### config.mk
export PLATFORM = asap7
export DESIGN_NAME = rv_cpu_core
export DESIGN_NICKNAME = d
export VERILOG_FILES = /design/src/rtl/rv_cpu_core_pkg.sv /design/src/rtl/rv_cpu_core_register_file.sv /design/src/rtl/rv_cpu_core.sv
export SDC_FILE = /design/constraint.sdc
export NUM_CORES = 2
export LEC_CHECK = 0
export BUFFER_PORTS_ARGS = -buffer_cell BUFx2_ASAP7_75t_R
export CAP_MARGIN = 20
export CORE_MARGIN = 1.5
export CORE_UTILIZATION = 55
export CORNER = BC
export CTS_BUF_LIST = BUFx8_ASAP7_75t_R BUFx16f_ASAP7_75t_R
export DETAILED_ROUTE_END_ITERATION = 16
export HOLD_SLACK_MARGIN = 2.0
export PLACE_DENSITY = 0.7
export SYNTH_ARGS = -nofsm -noshare
export SYNTH_HDL_FRONTEND = slang
export SYNTH_SLANG_ARGS = --single-unit
### constraint.sdc
# times in ps, capacitances in fF
create_clock -name clk -period 720 [get_ports clk]
set_clock_uncertainty 20 [all_clocks]
set_input_delay 72 -clock clk [delete_from_list [all_inputs] [get_ports clk]]
set_output_delay 72 -clock clk [all_outputs]
set_load 0.5 [all_outputs]
### src/rtl/rv_cpu_core_pkg.sv
// rv_cpu_core_pkg: shared types, opcodes and decode/ALU helpers for the RV32I core
package rv_cpu_core_pkg;
  typedef enum logic [2:0] {MEM_B = 3'd0, MEM_H = 3'd1, MEM_W = 3'd2, MEM_BU = 3'd4, MEM_HU = 3'd5} mem_op_t;
  typedef enum logic [3:0] {
    ALU_ADD, ALU_SUB, ALU_SLL, ALU_SLT, ALU_SLTU, ALU_XOR, ALU_SRL, ALU_SRA, ALU_OR, ALU_AND, ALU_B
  } alu_op_t;
  localparam logic [6:0] OP_LUI = 7'b0110111, OP_AUIPC = 7'b0010111, OP_JAL = 7'b1101111;
  localparam logic [6:0] OP_JALR = 7'b1100111, OP_BRANCH = 7'b1100011, OP_LOAD = 7'b0000011;
  localparam logic [6:0] OP_STORE = 7'b0100011, OP_IMM = 7'b0010011, OP_REG = 7'b0110011;
  localparam logic [2:0] F3_BEQ = 3'd0, F3_BNE = 3'd1, F3_BLT = 3'd4, F3_BGE = 3'd5, F3_BLTU = 3'd6, F3_BGEU = 3'd7;
  localparam logic [2:0] F3_ADD = 3'd0, F3_SLL = 3'd1, F3_SLT = 3'd2, F3_SLTU = 3'd3;
  localparam logic [2:0] F3_XOR = 3'd4, F3_SR = 3'd5, F3_OR = 3'd6, F3_AND = 3'd7;
  localparam logic [6:0] F7_ALT = 7'b0100000;
  localparam logic [31:0] NOP = 32'h0000_0013;
  typedef struct packed {
    logic reg_wr;
    logic mem_rd;
    logic mem_wr;
    logic branch;
    logic jal;
    logic jalr;
    logic a_pc;
    logic b_imm;
    alu_op_t alu_op;
    mem_op_t mem_op;
  } ctrl_t;

  function automatic alu_op_t alu_of(input logic [2:0] f3, input logic alt);
    case (f3)
      F3_ADD:  return alt ? ALU_SUB : ALU_ADD;
      F3_SLL:  return ALU_SLL;
      F3_SLT:  return ALU_SLT;
      F3_SLTU: return ALU_SLTU;
      F3_XOR:  return ALU_XOR;
      F3_SR:   return alt ? ALU_SRA : ALU_SRL;
      F3_OR:   return ALU_OR;
      default: return ALU_AND;
    endcase
  endfunction

  // Unsupported opcodes fall through with all enables low, i.e. they retire as NOPs.
  function automatic ctrl_t decode(input logic [31:0] ins);
    ctrl_t c;
    c = '0;
    c.mem_op = mem_op_t'(ins[14:12]);
    case (ins[6:0])
      OP_LUI:    begin c.reg_wr = 1'b1; c.b_imm = 1'b1; c.alu_op = ALU_B; end
      OP_AUIPC:  begin c.reg_wr = 1'b1; c.a_pc = 1'b1; c.b_imm = 1'b1; end
      OP_JAL:    begin c.reg_wr = 1'b1; c.jal = 1'b1; end
      OP_JALR:   begin c.reg_wr = 1'b1; c.jalr = 1'b1; end
      OP_BRANCH: c.branch = 1'b1;
      OP_LOAD:   begin c.reg_wr = 1'b1; c.mem_rd = 1'b1; c.b_imm = 1'b1; end
      OP_STORE:  begin c.mem_wr = 1'b1; c.b_imm = 1'b1; end
      OP_IMM:    begin c.reg_wr = 1'b1; c.b_imm = 1'b1; c.alu_op = alu_of(ins[14:12], ins[14:12] == F3_SR && ins[30]); end
      OP_REG:    begin c.reg_wr = 1'b1; c.alu_op = alu_of(ins[14:12], ins[31:25] == F7_ALT); end
      default:   ;
    endcase
    return c;
  endfunction

  function automatic logic [31:0] imm_of(input logic [31:0] ins);
    logic [6:0] op;
    op = ins[6:0];
    return (op == OP_LUI || op == OP_AUIPC) ? {ins[31:12], 12'b0} :
           op == OP_JAL    ? {{12{ins[31]}}, ins[19:12], ins[20], ins[30:21], 1'b0} :
           op == OP_BRANCH ? {{20{ins[31]}}, ins[7], ins[30:25], ins[11:8], 1'b0} :
           op == OP_STORE  ? {{21{ins[31]}}, ins[30:25], ins[11:7]} :
                             {{21{ins[31]}}, ins[30:20]};
  endfunction

  function automatic logic [31:0] alu(input alu_op_t op, input logic [31:0] a, input logic [31:0] b);
    case (op)
      ALU_SUB:  return a - b;
      ALU_SLL:  return a << b[4:0];
      ALU_SLT:  return {31'b0, $signed(a) < $signed(b)};
      ALU_SLTU: return {31'b0, a < b};
      ALU_XOR:  return a ^ b;
      ALU_SRL:  return a >> b[4:0];
      ALU_SRA:  return $unsigned($signed(a) >>> b[4:0]);
      ALU_OR:   return a | b;
      ALU_AND:  return a & b;
      ALU_B:    return b;
      default:  return a + b;
    endcase
  endfunction

  function automatic logic br_taken(input logic [2:0] f3, input logic [31:0] a, input logic [31:0] b);
    case (f3)
      F3_BEQ:  return a == b;
      F3_BNE:  return a != b;
      F3_BLT:  return $signed(a) < $signed(b);
      F3_BGE:  return $signed(a) >= $signed(b);
      F3_BLTU: return a < b;
      F3_BGEU: return a >= b;
      default: return 1'b0;
    endcase
  endfunction
endpackage

### src/rtl/rv_cpu_core_register_file.sv
// register_file: 32x32 register file, two async read ports with write-through, one sync write port
module register_file (
  input  logic        clk_i,
  input  logic        rst_i,
  input  logic        we_i,
  input  logic [4:0]  wa_i,
  input  logic [31:0] wd_i,
  input  logic [4:0]  ra1_i,
  input  logic [4:0]  ra2_i,
  output logic [31:0] rd1_o,
  output logic [31:0] rd2_o
);
  logic [31:0] registers [32];

  always_ff @(posedge clk_i) begin
    if (rst_i)
      for (int i = 0; i < 32; i++) registers[i] <= '0;
    else if (we_i && wa_i != 5'd0)
      registers[wa_i] <= wd_i;
  end

  assign rd1_o = ra1_i == 5'd0 ? '0 : (we_i && wa_i == ra1_i) ? wd_i : registers[ra1_i];
  assign rd2_o = ra2_i == 5'd0 ? '0 : (we_i && wa_i == ra2_i) ? wd_i : registers[ra2_i];
endmodule

### src/rtl/rv_cpu_core.sv
// rv_cpu_core: 5-stage in-order RV32I pipeline with forwarding, load-use stall and EX-stage redirect
module rv_cpu_core
  import rv_cpu_core_pkg::*;
#(
  parameter logic [31:0] RESET_PC = 32'h0000_0000
) (
  input  logic        clk,
  input  logic        resetn,
  output logic [31:0] pc_out,
  input  logic [31:0] instr_if,
  output logic        mem_wr_en,
  output mem_op_t     mem_op,
  output logic [31:0] mem_addr,
  output logic [31:0] mem_data_in,
  input  logic [31:0] mem_data_out
);
  logic [31:0] pc_q, pc_d;
  logic [31:0] ifid_ins_q, ifid_pc_q;
  ctrl_t       idex_ctrl_q;
  logic [31:0] idex_pc_q, idex_a_q, idex_b_q, idex_imm_q;
  logic [4:0]  idex_rs1_q, idex_rs2_q, idex_rd_q;
  logic [2:0]  idex_f3_q;
  logic        exmem_wr_q, exmem_ld_q, exmem_st_q;
  mem_op_t     exmem_op_q;
  logic [31:0] exmem_res_q, exmem_sd_q;
  logic [4:0]  exmem_rd_q;
  logic        memwb_wr_q;
  logic [31:0] memwb_data_q;
  logic [4:0]  memwb_rd_q;
  logic [4:0]  id_rs1, id_rs2;
  logic [31:0] id_a, id_b, fa, fb, ex_res, ex_tgt;
  logic        ex_taken, ld_use;

  assign id_rs1 = ifid_ins_q[19:15];
  assign id_rs2 = ifid_ins_q[24:20];

  register_file register_file_h (
    .clk_i(clk), .rst_i(resetn), .we_i(memwb_wr_q), .wa_i(memwb_rd_q), .wd_i(memwb_data_q),
    .ra1_i(id_rs1), .ra2_i(id_rs2), .rd1_o(id_a), .rd2_o(id_b)
  );

  always_comb begin
    fa = (exmem_wr_q && exmem_rd_q != 5'd0 && exmem_rd_q == idex_rs1_q) ? exmem_res_q :
         (memwb_wr_q && memwb_rd_q != 5'd0 && memwb_rd_q == idex_rs1_q) ? memwb_data_q : idex_a_q;
    fb = (exmem_wr_q && exmem_rd_q != 5'd0 && exmem_rd_q == idex_rs2_q) ? exmem_res_q :
         (memwb_wr_q && memwb_rd_q != 5'd0 && memwb_rd_q == idex_rs2_q) ? memwb_data_q : idex_b_q;
    ex_res = (idex_ctrl_q.jal || idex_ctrl_q.jalr) ? idex_pc_q + 32'd4 :
             alu(idex_ctrl_q.alu_op, idex_ctrl_q.a_pc ? idex_pc_q : fa, idex_ctrl_q.b_imm ? idex_imm_q : fb);
    ex_taken = idex_ctrl_q.jal || idex_ctrl_q.jalr || (idex_ctrl_q.branch && br_taken(idex_f3_q, fa, fb));
    ex_tgt = idex_ctrl_q.jalr ? (fa + idex_imm_q) & ~32'd1 : idex_pc_q + idex_imm_q;
    ld_use = idex_ctrl_q.mem_rd && (idex_rd_q == id_rs1 || idex_rd_q == id_rs2);
    pc_d = ex_taken ? ex_tgt : ld_use ? pc_q : pc_q + 32'd4;
  end

  assign pc_out      = pc_q;
  assign mem_wr_en   = exmem_st_q && !resetn;
  assign mem_op      = exmem_op_q;
  assign mem_addr    = exmem_res_q;
  assign mem_data_in = exmem_sd_q;

  // A redirect flushes IF/ID and ID/EX and overrides any simultaneous load-use hold.
  always_ff @(posedge clk) begin
    if (resetn) begin
      pc_q        <= RESET_PC;
      ifid_ins_q  <= NOP;
      ifid_pc_q   <= RESET_PC;
      idex_ctrl_q <= '0;
      exmem_wr_q  <= 1'b0;
      exmem_ld_q  <= 1'b0;
      exmem_st_q  <= 1'b0;
      memwb_wr_q  <= 1'b0;
    end else begin
      pc_q <= pc_d;
      if (ex_taken) begin
        ifid_ins_q  <= NOP;
        idex_ctrl_q <= '0;
      end else if (ld_use) begin
        idex_ctrl_q <= '0;
      end else begin
        ifid_ins_q  <= instr_if;
        ifid_pc_q   <= pc_q;
        idex_ctrl_q <= decode(ifid_ins_q);
      end
      idex_pc_q    <= ifid_pc_q;
      idex_a_q     <= id_a;
      idex_b_q     <= id_b;
      idex_imm_q   <= imm_of(ifid_ins_q);
      idex_rs1_q   <= id_rs1;
      idex_rs2_q   <= id_rs2;
      idex_rd_q    <= ifid_ins_q[11:7];
      idex_f3_q    <= ifid_ins_q[14:12];
      exmem_wr_q   <= idex_ctrl_q.reg_wr;
      exmem_ld_q   <= idex_ctrl_q.mem_rd;
      exmem_st_q   <= idex_ctrl_q.mem_wr;
      exmem_op_q   <= idex_ctrl_q.mem_op;
      exmem_res_q  <= ex_res;
      exmem_sd_q   <= fb;
      exmem_rd_q   <= idex_rd_q;
      memwb_wr_q   <= exmem_wr_q;
      memwb_rd_q   <= exmem_rd_q;
      memwb_data_q <= exmem_ld_q ? mem_data_out : exmem_res_q;
    end
  end
endmodule

; After elaboration in Yosys (flattened, before gate mapping)
; Memories as Yosys holds them, arrays and structs flattened. A register that Yosys moved wholly into a read port is not among the register bits.
; Cells that the tools add are included.
[classes]
add_sub_neg = 6
order_cmp = 6
eq_ne = 40
n_shift = 3
n_mux = 40
bitwise_logic = 5
n_reduce_logical = 30
[ops]
columns = cell, n
row1 = $mux W32, 12
row2 = $pmux W32 S10, 1
row3 = $lt A32 B32 Y1, 4
row4 = $add A32 B32 Y32, 3
row5 = $add A32 B3 Y32 const B, 2
row6 = $ge A32 B32 Y1, 2
row7 = $pmux W4 S7, 2
row8 = $and A32 B32 Y32, 1
row9 = $eq A32 B32 Y1, 1
row10 = $ne A32 B32 Y1, 1
row11 = $or A32 B32 Y32, 1
row12 = $reduce_or A32 Y1, 1
row13 = $shl A32 B5 Y32, 1
row14 = $shr A32 B5 Y32, 1
row15 = $sshr A32 B5 Y32, 1
row16 = $sub A32 B32 Y32, 1
row17 = $xor A32 B32 Y32, 1
row18 = $mux W31, 1
row19 = $eq A5 B5 Y1, 6
row20 = $eq A7 B6 Y1 const B, 4
row21 = $eq A3 B3 Y1 const B, 7
row22 = $eq A7 B7 Y1 const B, 3
row23 = $mux W20, 1
row24 = $mux W1, 18
row25 = other kinds (25), 54
[totals]
regBits = 306
ramBits = 1024
elab_cells = 162
memories = 1
[memory_table]
columns = name, depth, word_bits, read_ports, rd_clocked_by_memory_dff, write_ports, line
row1 = register_file_h.registers, 32, 32, 2, 2, 32, rv_cpu_core_register_file.sv:13  ; logic [31:0] registers [32];

; Depth between registers and ports, before layout
[depth]
depth_word = 11
mapped_depth = 24
mapped_depth_nobuf = 19

; Hierarchy
; A second synthesis with hierarchy kept.
[hier_totals]
hier_cells = 11801
area_unflattened_um2 = 1420.996
[modules_own_cells]
columns = mod, n_inst, cells_each, area_per_inst_um2
row1 = register_file, 1, 7351, 890.386
row2 = rv_cpu_core, 1, 4450, 530.610

; Worst setup path before layout
; No wires, ideal clock.
[synth_path]
path_kind = register to register
startpoint = reg memwb_rd_q[0]
endpoint = reg exmem_res_q[24] (netlist: mem_addr[24])
t_arrival_ps = 540.8
path_slack_ps = 144.2
stages_incl_launch_ff = 24
path_cell_list = DFFHQNx1 -> XOR2x2 -> AO221x1 -> BUFx2 -> OR4x1 -> BUFx3 -> AO221x1 -> AOI21x1 -> BUFx2 -> BUFx2 -> BUFx2 -> NOR2x1 -> FAx1 -> INVx1 -> MAJx2 -> AO21x1 -> AO21x1 -> NAND3x1 -> AO21x1 -> OA21x2 -> AO221x1 -> OA21x2 -> OA21x2 -> OR2x2
[synth_via]
elab_chain_cells = 9
elab_cells_between_ends = 22
cone_classes = add/sub (2) / eq/ne (2) / shift (3) / mux (8) / bitwise (3) / reduce/logical (4)
[synth_lines]
columns = element, line
row1 = from (decl), rv_cpu_core.sv:29  ; logic [4:0] memwb_rd_q;
row2 = from (signal assigned), rv_cpu_core.sv:100  ; memwb_rd_q <= exmem_rd_q;
row3 = $reduce_bool A5 Y1, "rv_cpu_core.sv:44, rv_cpu_core.sv:46"
row4 = $logic_and A1 B1 Y1, "rv_cpu_core.sv:44, rv_cpu_core.sv:46"
row5 = $logic_and A1 B1 Y1 (on tied branches), "rv_cpu_core.sv:44, rv_cpu_core.sv:46"
row6 = $mux W32 (on tied branches), "rv_cpu_core.sv:44, rv_cpu_core.sv:46"
row7 = $mux W32 (on tied branches), "rv_cpu_core.sv:43, rv_cpu_core.sv:45"
row8 = $mux W32, rv_cpu_core.sv:48  ; alu(idex_ctrl_q.alu_op, idex_ctrl_q.a_pc ? idex_pc_q : fa, idex_ctrl_q.b_imm ? idex_imm_q : fb);
row9 = $add A32 B32 Y32 (tied with other cells), rv_cpu_core_pkg.sv:83  ; default: return a + b;
row10 = $pmux W32 S10 (*), rv_cpu_core_pkg.sv:72  ; case (op)
row11 = $mux W32 (*), rv_cpu_core.sv:47  ; ex_res = (idex_ctrl_q.jal || idex_ctrl_q.jalr) ? idex_pc_q + 32'd4 :
row12 = to (signal assigned), rv_cpu_core.sv:96  ; exmem_res_q <= ex_res;
row13 = to (decl), rv_cpu_core.sv:25  ; logic [31:0] exmem_res_q, exmem_sd_q;
; Every way passes the cells marked *; elsewhere a longest branch is shown, timed or not.
; A chain may end at the register's enable or synchronous reset.

; Worst setup path after layout
[layout_path]
startpoint = reg memwb_rd_q[2]
endpoint = reg ifid_ins_q[11]
[layout_via]
elab_chain_cells = 10
elab_cells_between_ends = 20
cone_classes = order compare (4) / eq/ne (4) / mux (5) / reduce/logical (7)
[layout_lines]
columns = element, line
row1 = $reduce_bool A5 Y1, "rv_cpu_core.sv:44, rv_cpu_core.sv:46"
row2 = $logic_and A1 B1 Y1, "rv_cpu_core.sv:44, rv_cpu_core.sv:46"
row3 = $logic_and A1 B1 Y1 (on tied branches), "rv_cpu_core.sv:44, rv_cpu_core.sv:46"
row4 = $mux W32 (on tied branches), "rv_cpu_core.sv:44, rv_cpu_core.sv:46"
row5 = $mux W32 (on tied branches), "rv_cpu_core.sv:43, rv_cpu_core.sv:45"
row6 = $ge A32 B32 Y1 (tied with other cells), rv_cpu_core_pkg.sv:94  ; F3_BGEU: return a >= b;
row7 = $pmux W1 S6 (*), rv_cpu_core_pkg.sv:88  ; case (f3)
row8 = $logic_and A1 B1 Y1 (*), rv_cpu_core.sv:49  ; ex_taken = idex_ctrl_q.jal || idex_ctrl_q.jalr || (idex_ctrl_q.branch && br_taken(idex_f3_q, fa, fb));
row9 = $logic_or A1 B1 Y1 (*), rv_cpu_core.sv:49
row10 = $reduce_or A2 Y1 (no source line) (*), -
row11 = to (signal assigned), rv_cpu_core.sv:80  ; ifid_ins_q <= instr_if;
row12 = to (decl), rv_cpu_core.sv:18  ; logic [31:0] ifid_ins_q, ifid_pc_q;
; Marked as above.

==> summary.md <==
| Metric | Value |
|---|---|
| Status | `finished, violations left` |
| Failing checks | `slew limit` |
| Register area share after synthesis | `roughly 28%` |
| Count of pins over their slew limit | `about 250` |
| Clk slew on worst S/H paths | `15 ps` |
| Relative slew margins | `-25.6%` |
| Worst slew pin tran | `402 ps` |
| Sinks on the clock net | `around 1,400` |
| DRC | `0` |
| Avg Vias per Cell | `10.1` |
| Most used cell, CP | `OA211x2` |
| Max incr delay on CP | `78 ps` |
| Worst setup slack after layout | `20.4 ps` |
| M4 wire len | `between 7 and 8 mm` |
| M3 WL | `~21 mm` |
| Pwr Total | `8.39 mW` |
| Leak pwr | `around 940 nW` |
| Post-CTS Setup Inserts | `0` |
| Post-route ant nets | `0` |
| GR M3 Demand/Resource | `36.4%` |
| Top Usage Layer GRT | `M2` |
| Synth Register Bits | `between 1,000 and 1,500` |
| Worst Path Required | `around 770 ps` |
| Number of global-route vias before repair | `around 97,000` |
| Die W | `~53 um` |
| Routed via count | `approximately 120k` |
| Finished Layout Cells | `approximately 12,000` |
| Synth async-reset ratio | `0%` |
| Nets@finish | `~11,000` |
| Pint | `~5.4 mW` |
| DR WL/cell | `between 3 and 4 um` |
| Fmax | `between 1000 and 1500 MHz` |
| Power share of the clock group | `about 28%` |
| Diodes inserted | `0` |
| Switching Fraction | `35.7%` |
| Crit-path cells | `AND5x2 -> NOR3x1 -> BUFx3 -> AO21x1 -> AO31x2 -> AO21x1 -> OA211x2 -> AND4x1 -> AND4x1 -> OA211x2 -> OR4x1 -> OA211x2 -> XNOR2x2 -> AO21x2 -> AND2x2 -> OA211x2 -> BUFx2` |
| H-tree levels | `3` |
| Num rows | `about 190` |
| Hold WC Path Type | `reg2reg` |
| Min Tclk post-route | `700 ps` |
| Routed WL | `46.5 mm` |
| Synth cell types | `47` |
| Overflow after GRT | `0` |
| DRT Pass-1 Iters | `5` |
| Slowest CP cell | `NOR3x1` |
| Total core area | `around 2500 um2` |
| CP Max Fanout | `35` |
| Top delay family on crit path | `simple AND/OR/NAND/NOR gates` |
| Root Driver | `BUFx16f` |
| Mapped Nets | `between 10,000 and 15,000` |
| Fillers | `between 10,000 and 15,000` |
| RSZ-0062 raised after global routing | `no` |
| Top post-synthesis cells by area | `DFFHQNx1 (28%), OR3x1 (9.9%), OA211x2 (9.6%)` |
| Power per Cell Area | `~6000 nW/um2` |
| Number of CTS-inserted buffers | `75` |
| Routability cong. | `0.719` |
| Starting density of the core | `between 50 and 60%` |
| Mapped cell area | `1400 um2` |
| Buffer depth of the longest clock path | `3` |
| Psw | `3.00 mW` |
| TritonCTS clock tree | `done` |
| Most frequent cells in the layout | `OR3x1 (1,576), DFFHQNx1 (1,351), NAND2x1 (1,153)` |
| Critical path endpoint category | `register` |
| # IOs | `around 170` |
| Max-cap violations | `0` |
| DRT iter0 DRCs | `roughly 4,000` |
| M2 wire length | `~14 mm` |
| Dpl ws | `a little over 20 ps` |
| Port buffer count | `between 150 and 200` |
| YS warnings | `1` |
| Comb power frac | `between 30% and 40%` |
| Global routing usage on M4 | `~7.5%` |
| Share of cells above drive strength 1 | `between 20% and 30%` |
| Synth area leader | `DFFHQNx1` |
| Hold WS | `~12 ps` |
| Setup violators final | `0` |
| Post-DP HPWL | `31.1 mm` |
| Post-synth top area share | `roughly 28%` |
| CP Buf/Inv Count | `2` |
| CP Launch Type | `register` |
| First-pass GRT wire length | `about 64 mm` |
| DP Cell Count | `roughly 11,000` |
| Post-synthesis average cell area | `between 0.1 and 0.15 um2` |
| Clk Latency, worst-skew pair | `about 84 ps` |
| Arrival time of the worst setup path | `roughly 750 ps` |
| Synthesized instance count | `roughly 12,000` |
| Final period util | `between 90% and 100%` |
| Largest net degree at the start of global routing | `about 140` |
| Setup TNS Final | `0 ps` |
| Area grow syn2layout | `0.135%` |
| M2 Use GR | `39.2%` |
| Commonest non-fill, non-tap cell in the layout | `OR3x1` |
| Tot GR Track Use | `roughly 19%` |
| CP Class | `reg2reg` |
| Die Area | `about 2800 um2` |
| Worst VDD drop | `around 0.0035 V` |
| Main synth FF type | `DFFHQNx1` |
| Die H | `around 53 um` |
| Reg power frac | `37.8%` |
| Final hold violation count | `0` |
[timing repair]
action / CTS / global route
endpoints found under the setup margin: 0 / 35
hold endpoints to repair: 82 / 0
hold buffers: 91 / 0
resized for setup: 0 / 2
[worst reg2reg max path, stage by stage, from the launching register on]
cell      delay [ps]
DFFHQNx1          72
AND5x2            64
NOR3x1            83
BUFx3             49
AO21x1            20
AO31x2            21
AO21x1            22
OA211x2           32
AND4x1            18
AND4x1            19
OA211x2           30
OR4x1             25
OA211x2           27
XNOR2x2           19
AO21x2            34
AND2x2            57
OA211x2           65
BUFx2             15
[stage by stage]
step / cell area, um2 / util [%]
2_1_floorplan: 1400 / -
3_3_place_gp: 1350 / 53.5
3_5_place_dp: 1350 / 53.6
4_1_cts: 1390 / 55.2
5_1_grt: 1400 / 55.3
6_report: 1400 / 55.3
[worst paths after layout]
| path | from | end | slack (ps) | depth (start not counted) |
|---|---|---|---|---|
| min | idex_ctrl_q[14]$_SDFF_PP0_ | exmem_wr_q$_SDFF_PP0_ | 12 | 1 |
| min reg2reg | idex_ctrl_q[14]$_SDFF_PP0_ | exmem_wr_q$_SDFF_PP0_ | 12 | 1 |
| max reg2reg | memwb_rd_q[2]$_DFFE_PN_ | ifid_ins_q[11]$_SDFFE_PP0N_ | 20 | 17 |
| max | memwb_rd_q[2]$_DFFE_PN_ | ifid_ins_q[11]$_SDFFE_PP0N_ | 20 | 17 |
[layer usage]
layer / vias up / part of all wire, %
M1: 40000 / -
M2: 63700 / 30
M3: 11900 / 46
M4: 1414 / 17
M5: 85 / 6.8
M6: 18 / 0.17
M7: - / 0.21
[sequential cells by signal, indices dropped and copies added, names as in the netlist, 15 cells and up]
name                       cells
register_file_h.registers    992
idex_a_q                      32
idex_b_q                      32
idex_imm_q                    32
idex_pc_q                     32
ifid_ins_q                    32
ifid_pc_q                     32
mem_addr                      32
mem_data_in                   32
memwb_data_q                  32
pc_out                        32
idex_ctrl_q                   15
[final cells by class]
class	count	area [um2]	share of cell area [%]
well taps	560	16.3	1.17
inverters	822	36.2	2.59
multi-input cells	8289	871	62.3
clock buffers	100	30.0	2.15
clock inverters	39	4.26	0.305
repair buffers	466	42.5	3.04
flip-flops and latches	1362	397	28.4
[kinds of logic after synthesis]
family / Yosys count / synth area share [%]
compound gates: 3943 / 33.0
xor+xnor: 258 / 2.97
fa+ha+maj: 123 / 1.18
buf+inv: 2070 / 9.16
flops: 1362 / 28.4
simple gates: 3965 / 25.2
[synth_stat cells (45+ instances only)]
master and number:
AOI21x1 167, BUFx2 1197, AO22x1 54, DFFHQNx1 1362, AND4x1 49, OR2x2 164
AO221x1 113, BUFx3 45, INVx1 821, AND2x2 379, OAI22x1 116, OR4x1 76
OR3x1 1576, MAJx2 118, OA21x2 366, AND3x1 305, XNOR2x2 171, AO32x1 61
AO31x2 50, OAI21x1 1089, OA211x2 1145, NOR2x1 184, XOR2x2 86, AO21x1 620
NAND2x1 1155
[power groups by stage]
stage / Clock [mW] / Combinational [mW] / Sequential [mW]
2_1_floorplan: 0 / 2.41 / 3.15
3_3_place_gp: 0 / 2.77 / 3.26
3_5_place_dp: 0 / 2.79 / 3.26
4_1_cts: 2.32 / 2.80 / 3.17
5_1_grt: 2.40 / 2.93 / 3.17
6_report: 2.33 / 2.89 / 3.17
Power figures use the tool's default switching activity.
